==> config.mk <==
export PLATFORM = asap7
export DESIGN_NAME = core_ex_bj_resolve
export DESIGN_NICKNAME = d
export VERILOG_FILES = /design/src/rtl/core_ex_bj_resolve.sv
export SDC_FILE = /design/constraint.sdc
export NUM_CORES = 1
export LEC_CHECK = 0
export ABC_AREA = 1
export BUFFER_PORTS_ARGS = -buffer_cell BUFx3_ASAP7_75t_R
export CAP_MARGIN = 20
export CORE_UTILIZATION = 55
export CORNER = TC
export DETAILED_ROUTE_END_ITERATION = 8
export PLACE_DENSITY = 0.83
export RECOVER_POWER = 100
export REMOVE_ABC_BUFFERS = 1
export SLEW_MARGIN = 30
export SYNTH_ARGS = -nofsm -noshare
export SYNTH_HDL_FRONTEND = slang
export SYNTH_SLANG_ARGS = --single-unit
export TNS_END_PERCENT = 10
==> constraint.sdc <==
# times in ps, capacitances in fF
create_clock -name clk -period 565 [get_ports clk]
set_input_delay 113 -clock clk [delete_from_list [all_inputs] [get_ports clk]]
set_output_delay 113 -clock clk [all_outputs]
set_load 2 [all_outputs]
==> src/rtl/core_ex_bj_resolve.sv <==
// core_ex_bj_resolve: EX-stage branch/jump resolution, redirect handshake to IF,
// bimodal 2-bit branch history table and saturating mispredict counter.
`default_nettype none

module core_ex_bj_resolve #(
   parameter int XLEN      = 32,
   parameter int PC_WIDTH  = 32,
   parameter int BHT_DEPTH = 64,
   parameter int IDX_LSB   = 2
) (
   input  logic                clk,
   input  logic                rst_n,
   input  logic                ex_valid,
   input  logic [7:0]          bj_op,
   input  logic [PC_WIDTH-1:0] pc,
   input  logic [XLEN-1:0]     imm,
   input  logic [XLEN-1:0]     rs1,
   input  logic [XLEN-1:0]     rs2,
   input  logic                pred_taken,
   input  logic [PC_WIDTH-1:0] pred_pc,
   output logic                ex_stall,
   output logic                redirect_valid,
   output logic [PC_WIDTH-1:0] redirect_pc,
   input  logic                redirect_ready,
   output logic                misalign_err,
   input  logic [PC_WIDTH-1:0] if_pc,
   output logic                if_pred_taken,
   output logic [31:0]         mispredict_cnt
);

   localparam int         IDX_W    = $clog2(BHT_DEPTH);
   localparam logic [1:0] CTR_INIT = 2'b01;
   localparam logic [1:0] CTR_MAX  = 2'b11;
   localparam logic [1:0] CTR_MIN  = 2'b00;

   logic                redirect_valid_q, redirect_valid_d;
   logic [PC_WIDTH-1:0] redirect_pc_q, redirect_pc_d;
   logic                misalign_q, misalign_d;
   logic [31:0]         cnt_q, cnt_d;
   logic [1:0]          bht_q [BHT_DEPTH];

   logic                resolve;
   logic                is_eq, is_lt, is_ltu;
   logic                taken;
   logic [XLEN-1:0]     pc_ext;
   logic [XLEN-1:0]     jalr_sum;
   logic [XLEN-1:0]     target_full;
   logic [PC_WIDTH-1:0] target;
   logic [PC_WIDTH-1:0] seq_pc;
   logic [PC_WIDTH-1:0] next_pc;
   logic                mispredict;
   logic                misalign;
   logic                do_redirect;
   logic                bht_upd;
   logic [IDX_W-1:0]    wr_idx;
   logic [IDX_W-1:0]    rd_idx;
   logic [1:0]          ctr_cur, ctr_d;
   logic                unused_ok;

   assign ex_stall = redirect_valid_q & ~redirect_ready;
   assign resolve  = ex_valid & (|bj_op) & ~ex_stall;

   assign is_eq  = (rs1 == rs2);
   assign is_lt  = ($signed(rs1) < $signed(rs2));
   assign is_ltu = (rs1 < rs2);

   assign taken = bj_op[0] | bj_op[1]
                | (bj_op[2] &  is_eq)  | (bj_op[3] & ~is_eq)
                | (bj_op[4] &  is_lt)  | (bj_op[5] & ~is_lt)
                | (bj_op[6] &  is_ltu) | (bj_op[7] & ~is_ltu);

   // Targets are formed at XLEN and then truncated to the PC width.
   assign pc_ext      = XLEN'(pc);
   assign jalr_sum    = rs1 + imm;
   assign target_full = bj_op[1] ? (jalr_sum & ~XLEN'(1)) : (pc_ext + imm);
   assign target      = target_full[PC_WIDTH-1:0];
   assign seq_pc      = pc + PC_WIDTH'(4);
   assign next_pc     = taken ? target : seq_pc;

   assign mispredict  = (taken != pred_taken) | (taken & (pred_pc != target));
   assign misalign    = taken & target[1];
   assign do_redirect = resolve & ~misalign & mispredict;
   assign bht_upd     = resolve & ~misalign & (|bj_op[7:2]);

   assign wr_idx  = pc[IDX_LSB +: IDX_W];
   assign rd_idx  = if_pc[IDX_LSB +: IDX_W];
   assign ctr_cur = bht_q[wr_idx];

   always_comb begin
      ctr_d = ctr_cur;
      if (taken) begin
         if (ctr_cur != CTR_MAX) ctr_d = ctr_cur + 2'd1;
      end else begin
         if (ctr_cur != CTR_MIN) ctr_d = ctr_cur - 2'd1;
      end
   end

   // A new mispredict can only resolve when the held redirect is being accepted.
   always_comb begin
      redirect_valid_d = redirect_valid_q;
      redirect_pc_d    = redirect_pc_q;
      cnt_d            = cnt_q;
      misalign_d       = resolve & misalign;
      if (do_redirect) begin
         redirect_valid_d = 1'b1;
         redirect_pc_d    = next_pc;
         if (cnt_q != 32'hFFFF_FFFF) cnt_d = cnt_q + 32'd1;
      end else if (redirect_ready) begin
         redirect_valid_d = 1'b0;
      end
   end

   always_ff @(posedge clk or negedge rst_n) begin
      if (!rst_n) begin
         redirect_valid_q <= 1'b0;
         redirect_pc_q    <= '0;
         misalign_q       <= 1'b0;
         cnt_q            <= '0;
      end else begin
         redirect_valid_q <= redirect_valid_d;
         redirect_pc_q    <= redirect_pc_d;
         misalign_q       <= misalign_d;
         cnt_q            <= cnt_d;
      end
   end

   always_ff @(posedge clk or negedge rst_n) begin
      if (!rst_n) begin
         for (int i = 0; i < BHT_DEPTH; i++) bht_q[i] <= CTR_INIT;
      end else if (bht_upd) begin
         bht_q[wr_idx] <= ctr_d;
      end
   end

   // No write bypass: a same-cycle lookup sees the pre-update counter.
   assign if_pred_taken  = bht_q[rd_idx][1];
   assign redirect_valid = redirect_valid_q;
   assign redirect_pc    = redirect_pc_q;
   assign misalign_err   = misalign_q;
   assign mispredict_cnt = cnt_q;

   assign unused_ok = ^{if_pc, target_full};

endmodule

`default_nettype wire

==> results.toml, run 1 <==
[synthesis]
netlist_top_cells_area = "DFFASRHQNx1, NAND2x1, AOI21x1"
syn_area_sq_um = 342
synth.top_cell.area_share_pct = 21.5
ys_types = 43
avgSynthCellArea_sq_um = 0.115
seq_area_frac_synth_pct = 21.5
yosys.area.top_type = "DFFASRHQNx1"
synth_cells = 2982
yosys_warnings = 1
synth-main-ff-cell = "DFFASRHQNx1"
ys_ff_latch = 194
async_reset_ff_share_pct = 100

[cells_and_area]
n_antenna_cell = 0
finalNetCount = 3971
n_fill_cell = 3250
multi_input_area_sq_um = 240
drive_gt1_share_pct = 30.7
register_area_sq_um = 73.5
syn_to_final_growth_pct = 21.6
fin_area_sq_um = 417
utilization_pct = 67.4

[clock_network]
cts-htree-levels = 4
cts_root_buf = "BUFx8"
cts-resized-gates = 0
ctsHoldBuffers = 0
clock_path_buffers = 2
clkTransAtPathRegs_ps = 16
numClockSinks = 194
cts_tree = "done"
cts_setup_buffers = 0
clkLatencyLatePin_ps = 86
cts_buffers = 17

[detailed_routing]
firstDrtPassIters = 5
routed_wl_um = 8600
routedWlPerCell_um = 2.17
drc = 0
first_iter_violations = 480
dr_total_vias = 28600
ant_nets = 0
dr_wl_m4_um = 1170
m2Wirelength_um = 2880
drt-vias-per-instance = 7.22
dr_wl_m3_um = 4300
top_layer_used = "M7"

[setup_path]
worstPathRequired_ps = 619
cp.arrival_ps = 612
crit_type = "input port to flip-flop"
start_kind = "input port"
crit_path_max_fanout = 25
reg2reg_slack_ps = 57
endpoint_kind = "flip-flop"

[sta]
finalHoldViolations = 0
drv_slew = 0
period_needed_ps = 558
rsz0062_at_grt = "no"
worst_slew_pin_slew_ps = 315
slew_headroom_pct = 1.55
fin_crit_sh_pct = 98.7
fin_worst_skew_ps = 11.2
fmax_mhz = 1790
worst_slack_ps = 7.25
setup_viol = 0

[pwr]
p_comb_share_pct = 49.3
power_frac_seq_pct = 27.5
p_sw_w = 0.000767
p_sw_share_pct = 41.4
p_per_area_mw_per_mm2 = 4450
leakage_nw = 331
p_int_w = 0.00109
pwr-share-clk_pct = 23.2
p_total_w = 0.00185
ir_worst_vdd_mv = 2.98

[global_routing]
grt_max_degree = 60
overflow = 0
grt_pass1_wl_um = 13300
grtUsageTotal_pct = 14.2
grt_pass1_vias = 26000

[place]
dp_slack_ps = -58.1
dp.final_hpwl_um = 7140
portBuffers = 246
post_dp_cell_area_sq_um = 411
gp_congestion = 0.633

[run]
drv_cap = 0

[floorplanning]
placementRows = 92
core_sq_um = 618
die_h_um = 27.0
die_w_um = 27.0
start_util_pct = 55.4
pin_count = 273
dieArea_sq_um = 726

[min_path]
hold_path.class = "input port to flip-flop"

[run_status]
status = "complete, no violations"
-- flip-flops by register name, summed over array words and instances, names as in the netlist --
name	flops
mispredict_cnt	32
bht_q	128
redirect_valid	1
misalign_err	1
redirect_pc	32
-- power by group through the flow --
stage	combinational [W]	clock, W	sequential, W
after floorplan	0.000625	0	0.000508
after global placement	0.000915	0	0.000515
after detailed placement	0.000926	0	0.000517
after CTS	0.000929	0.000431	0.000509
after global routing	0.000954	0.000444	0.000513
final	0.000915	0.000429	0.000510
-- placed cells by master (no fill, tap or decap), types with 8 or more instances in the layout --
cell         synthesis  routed
NOR2x1             324     324
NOR3x1              11      11
OR3x1               29      29
AO221x1             15      15
TIEHIx1              1     194
OA21x2              67      67
DFFASRHQNx1        194     194
AND2x2             134     134
OR2x2               11      11
NAND3x1            122     122
AND3x1              78      78
NAND2x1            474     474
OAI21x1            270     270
BUFx16f              0      16
BUFx3               36     588
MAJx2                9       9
OAI22x1             18      18
AND4x1               8       8
BUFx2              101      92
AOI21x1            277     277
OA211x2             17      17
XOR2x2              99      99
OA22x2              16      16
XNOR2x2             52      52
AO21x1             190     190
INVx1              389     388
BUFx6f               2      34
-- worst max-delay path, cell delays in order --
cell      delay, ps
BUFx3            21
BUFx3            31
INVx1            17
NOR2x1           15
INVx1            25
BUFx2            51
OA22x2           37
OA211x2          35
OR3x1            30
AND3x1           17
AO21x1           23
AOI211x1         20
MAJx2            36
BUFx2            72
NAND2x1          25
OAI21x1          13
-- worst paths after layout --
kind / startpoint / to / cells past startpoint
worst max-delay path: pc[2] / bht_q[104]$_DFFE_PN1P_ / 16
worst min-delay path: redirect_ready / redirect_valid$_DFFE_PN0P_ / 2
worst max register to register: mispredict_cnt[0]$_DFFE_PN0P_ / mispredict_cnt[4]$_DFFE_PN0P_ / 14
worst min register to register: bht_q[106]$_DFFE_PN1P_ / bht_q[106]$_DFFE_PN1P_ / 1
max in group asynchronous: rst_n / bht_q[52]$_DFFE_PN1P_ / 2
min in group asynchronous: rst_n / bht_q[97]$_DFFE_PN0P_ / 1
-- routing by layer --
| layer | vias up | global-route usage [%] |
|---|---|---|
| M1 | 11100 | - |
| M2 | 15300 | 32.8 |
| M3 | 2014 | 29.7 |
| M4 | 194 | 3.33 |
| M5 | 2 | 3.26 |
| M6 | 2 | 0 |
| M7 | - | 0 |
-- cells in the mapped netlist (all sizes together), types with 2 or more instances --
cell type	n
AOI21	277
MAJ	9
NAND3	122
DFFASRHQN	194
NOR2	326
OR4	2
AND5	4
XOR2	100
AND3	78
XNOR2	53
OAI21	270
AND2	134
OR3	29
OR2	11
FA	2
OA21	67
OA211	17
AND4	8
AO21	191
AO32	2
INV	389
AOI22	3
AO221	15
NAND2	477
NOR3	11
AO22	4
OAI22	18
BUF	147
AOI211	3
OA22	16
-- per-stage QoR --
stage	instances	TNS [ps]	hold WS [ps]
floorplan	3028	-36773	54.0
global placement	3929	-3353	55.8
detailed placement	3929	-4202	56.1
CTS	3961	0	29.8
global route	3961	0	32.0
finish	3961	0	36.8
-- cell families (layout without fill, tap and decap cells) --
| group | after synthesis | after routing | share of synthesized area [%] |
|---|---|---|---|
| buf+inv | 536 | 1138 | 8.39 |
| fa+ha+maj | 11 | 11 | 0.464 |
| xor+xnor | 153 | 153 | 7.18 |
| other cells | 1 | 194 | 0.0128 |
| simple gates | 1203 | 1203 | 33.7 |
| flops | 194 | 194 | 21.5 |
| compound gates | 884 | 884 | 28.7 |
-- area by class of cell --
cell class,instances,area share (%)
clock buffer,18,1.32
clock inverter,14,0.665
inverter,389,4.09
multi-input combinational,2251,57.6
sequential,194,17.7
tap,184,1.29
tie,194,2.04
timing repair buffer,717,15.3
(Power assumes the default switching activity.)
==> run 2: changes to the inputs <==
Settings changed: CORE_UTILIZATION 55 to 36, PLACE_DENSITY 0.83 to 0.6.
==> results.toml, run 2 (same netlist as run 1, synthesis figures left out) <==
[detailed_routing]
dr_total_vias = 28500
dr_wl_m3_um = 4530
routedWlPerCell_um = 2.26
drc = 0
first_iter_violations = 530
drt-vias-per-instance = 6.94
ant_nets = 0
dr_wl_m4_um = 774
firstDrtPassIters = 4
routed_wl_um = 9260
m2Wirelength_um = 3630

[place]
gp_congestion = 0.596
dpl.cell_count = 4068
portBuffers = 246
dp.final_hpwl_um = 7740

[global_routing]
grt_pass1_vias = 25300
grt_max_degree = 89
grt_pass1_wl_um = 14000
grtUsageTotal_pct = 10.4
overflow = 0

[clock_network]
cts_tree = "done"
numClockSinks = 194
clkTransAtPathRegs_ps = 16
clkLatencyLatePin_ps = 92
cts-htree-levels = 4
cts_root_buf = "BUFx8"
clock_path_buffers = 2
cts_buffers = 17

[setup_path]
crit_start = "imm[0]"
crit_type = "input port to flip-flop"
endpoint_kind = "flip-flop"
start_kind = "input port"
crit_path_max_fanout = 26
cp.arrival_ps = 610
worstPathRequired_ps = 623
crit-reg2reg-launch = "mispredict_cnt[0]$_DFFE_PN0P_"

[cells_and_area]
final_cells = 4103
final_common_cell = "BUFx3"
finalNetCount = 4014
drive_gt1_share_pct = 31.5
n_antenna_cell = 0
largest_reg_flops = 128
syn_to_final_growth_pct = 24.0
regMostFlops = "bht_q"
n_fill_cell = 5196
utilization_pct = 45.2
final_cell_mix = "BUFx3, NAND2x1, INVx1"

[floorplanning]
die_h_um = 32.8
die_w_um = 32.8
placementRows = 113
pin_count = 273
core_sq_um = 939
start_util_pct = 36.5
dieArea_sq_mm = 0.00108

[pwr]
p_per_area_mw_per_mm2 = 4370
ir_worst_vdd_mv = 3.21
leakage_nw = 338
p_total_w = 0.00186

[sta]
period_needed_ps = 552
hold_ws_ps = 32.2
worst_slew_pin_slew_ps = 269
finalSetupTns_ps = 0
rsz0062_at_grt = "yes"
fin_crit_sh_pct = 97.7
setup_viol = 0
fmax_mhz = 1810
finalHoldViolations = 0
drv_slew = 0
slew_headroom_pct = 16.0
fin_worst_skew_ps = 19.9

[min_path]
hold_start = "redirect_ready"
hold_path.class = "input port to flip-flop"

[run]
drv_cap = 0

[run_status]
status = "complete, no violations"
-- run 2: cell types whose count changed in the layout (fill, tap and decap cells not counted) --
cell          previous run  this run
INVx8                    4         0
CKINVDCx6p67             1         4
INVx5                    2         1
CKINVDCx10               1         2
INVx3                    0         2
BUFx3                  588       625
BUFx6f                  34        45
BUFx2                   92        88
CKINVDCx5p33             1         2
INVx6                    2         0
CKINVDCx8                2         1
-- run 2: report_power, final --
part           leakage, nW  internal, W  switching, W
clock network         10.9     0.000228      0.000199
registers             36.2     0.000457     0.0000519
logic                  291     0.000406      0.000514
total                  338      0.00109      0.000765
-- run 2: routing by layer --
layer  share of wire, %  track usage [%]  vias to the layer above
M4                  8.4             1.72                      197
M1                    -                -                    11100
M7                    0                0                        -
M6                    0                0                        0
M3                   49             21.2                     1384
M5                  3.5             2.58                        2
M2                   39             24.9                    15800
-- run 2: what timing repair did --
item	in CTS	in global routing
setup buffers	0	1
hold buffers	0	0
endpoints found under the hold margin	0	0
setup endpoints to repair	0	40
resized for setup	0	0
-- run 2: final timing paths --
| path | endpoint | depth (start not counted) | slack (ps) |
|---|---|---|---|
| max in group asynchronous | bht_q[124]$_DFFE_PN1P_ | 4 | 108 |
| hold reg to reg | bht_q[32]$_DFFE_PN1P_ | 1 | 56 |
| min in group asynchronous | redirect_pc[27]$_DFFE_PN0P_ | 1 | 38 |
| setup reg to reg | mispredict_cnt[4]$_DFFE_PN0P_ | 14 | 57 |
| setup / recovery | mispredict_cnt[12]$_DFFE_PN0P_ | 22 | 13 |
| hold / removal | redirect_valid$_DFFE_PN0P_ | 2 | 32 |
-- run 2: critical path, stage by stage --
cell     delay (ps)
BUFx3            16
NAND2x1          17
INVx1            17
FAx1             35
NOR2x1           36
NAND2x1          26
AOI21x1          28
NAND2x2          25
AOI21x1          22
AOI21x1          24
AND2x2           26
NOR2x1           12
NOR2x1           21
NAND2x1          16
NAND2x1          15
NOR2x1           14
NAND2x1          16
NOR2x1           15
AOI21x1          34
BUFx10           43
AOI21x1          15
NOR2x1           11
-- run 2: final cells by class --
type	count	area, sq um	area share (%)
Multi-Input combinational cell	2251	240	56.5
Sequential cell	194	73.5	17.3
Timing Repair Buffer	760	68.2	16.1
Inverter	389	17.0	4.01
Tie cell	194	8.49	2.00
Tap cell	283	8.25	1.94
Clock buffer	19	5.58	1.32
Clock inverter	13	3.40	0.800
-- run 2: per-stage QoR --
step           setup WS (ps)  instance area [sq um]
2_1_floorplan           -392                    339
3_3_place_gp           -63.8                    418
3_5_place_dp           -65.0                    418
4_1_cts                 19.8                    427
5_1_grt               -0.826                    425
6_report                12.9                    425
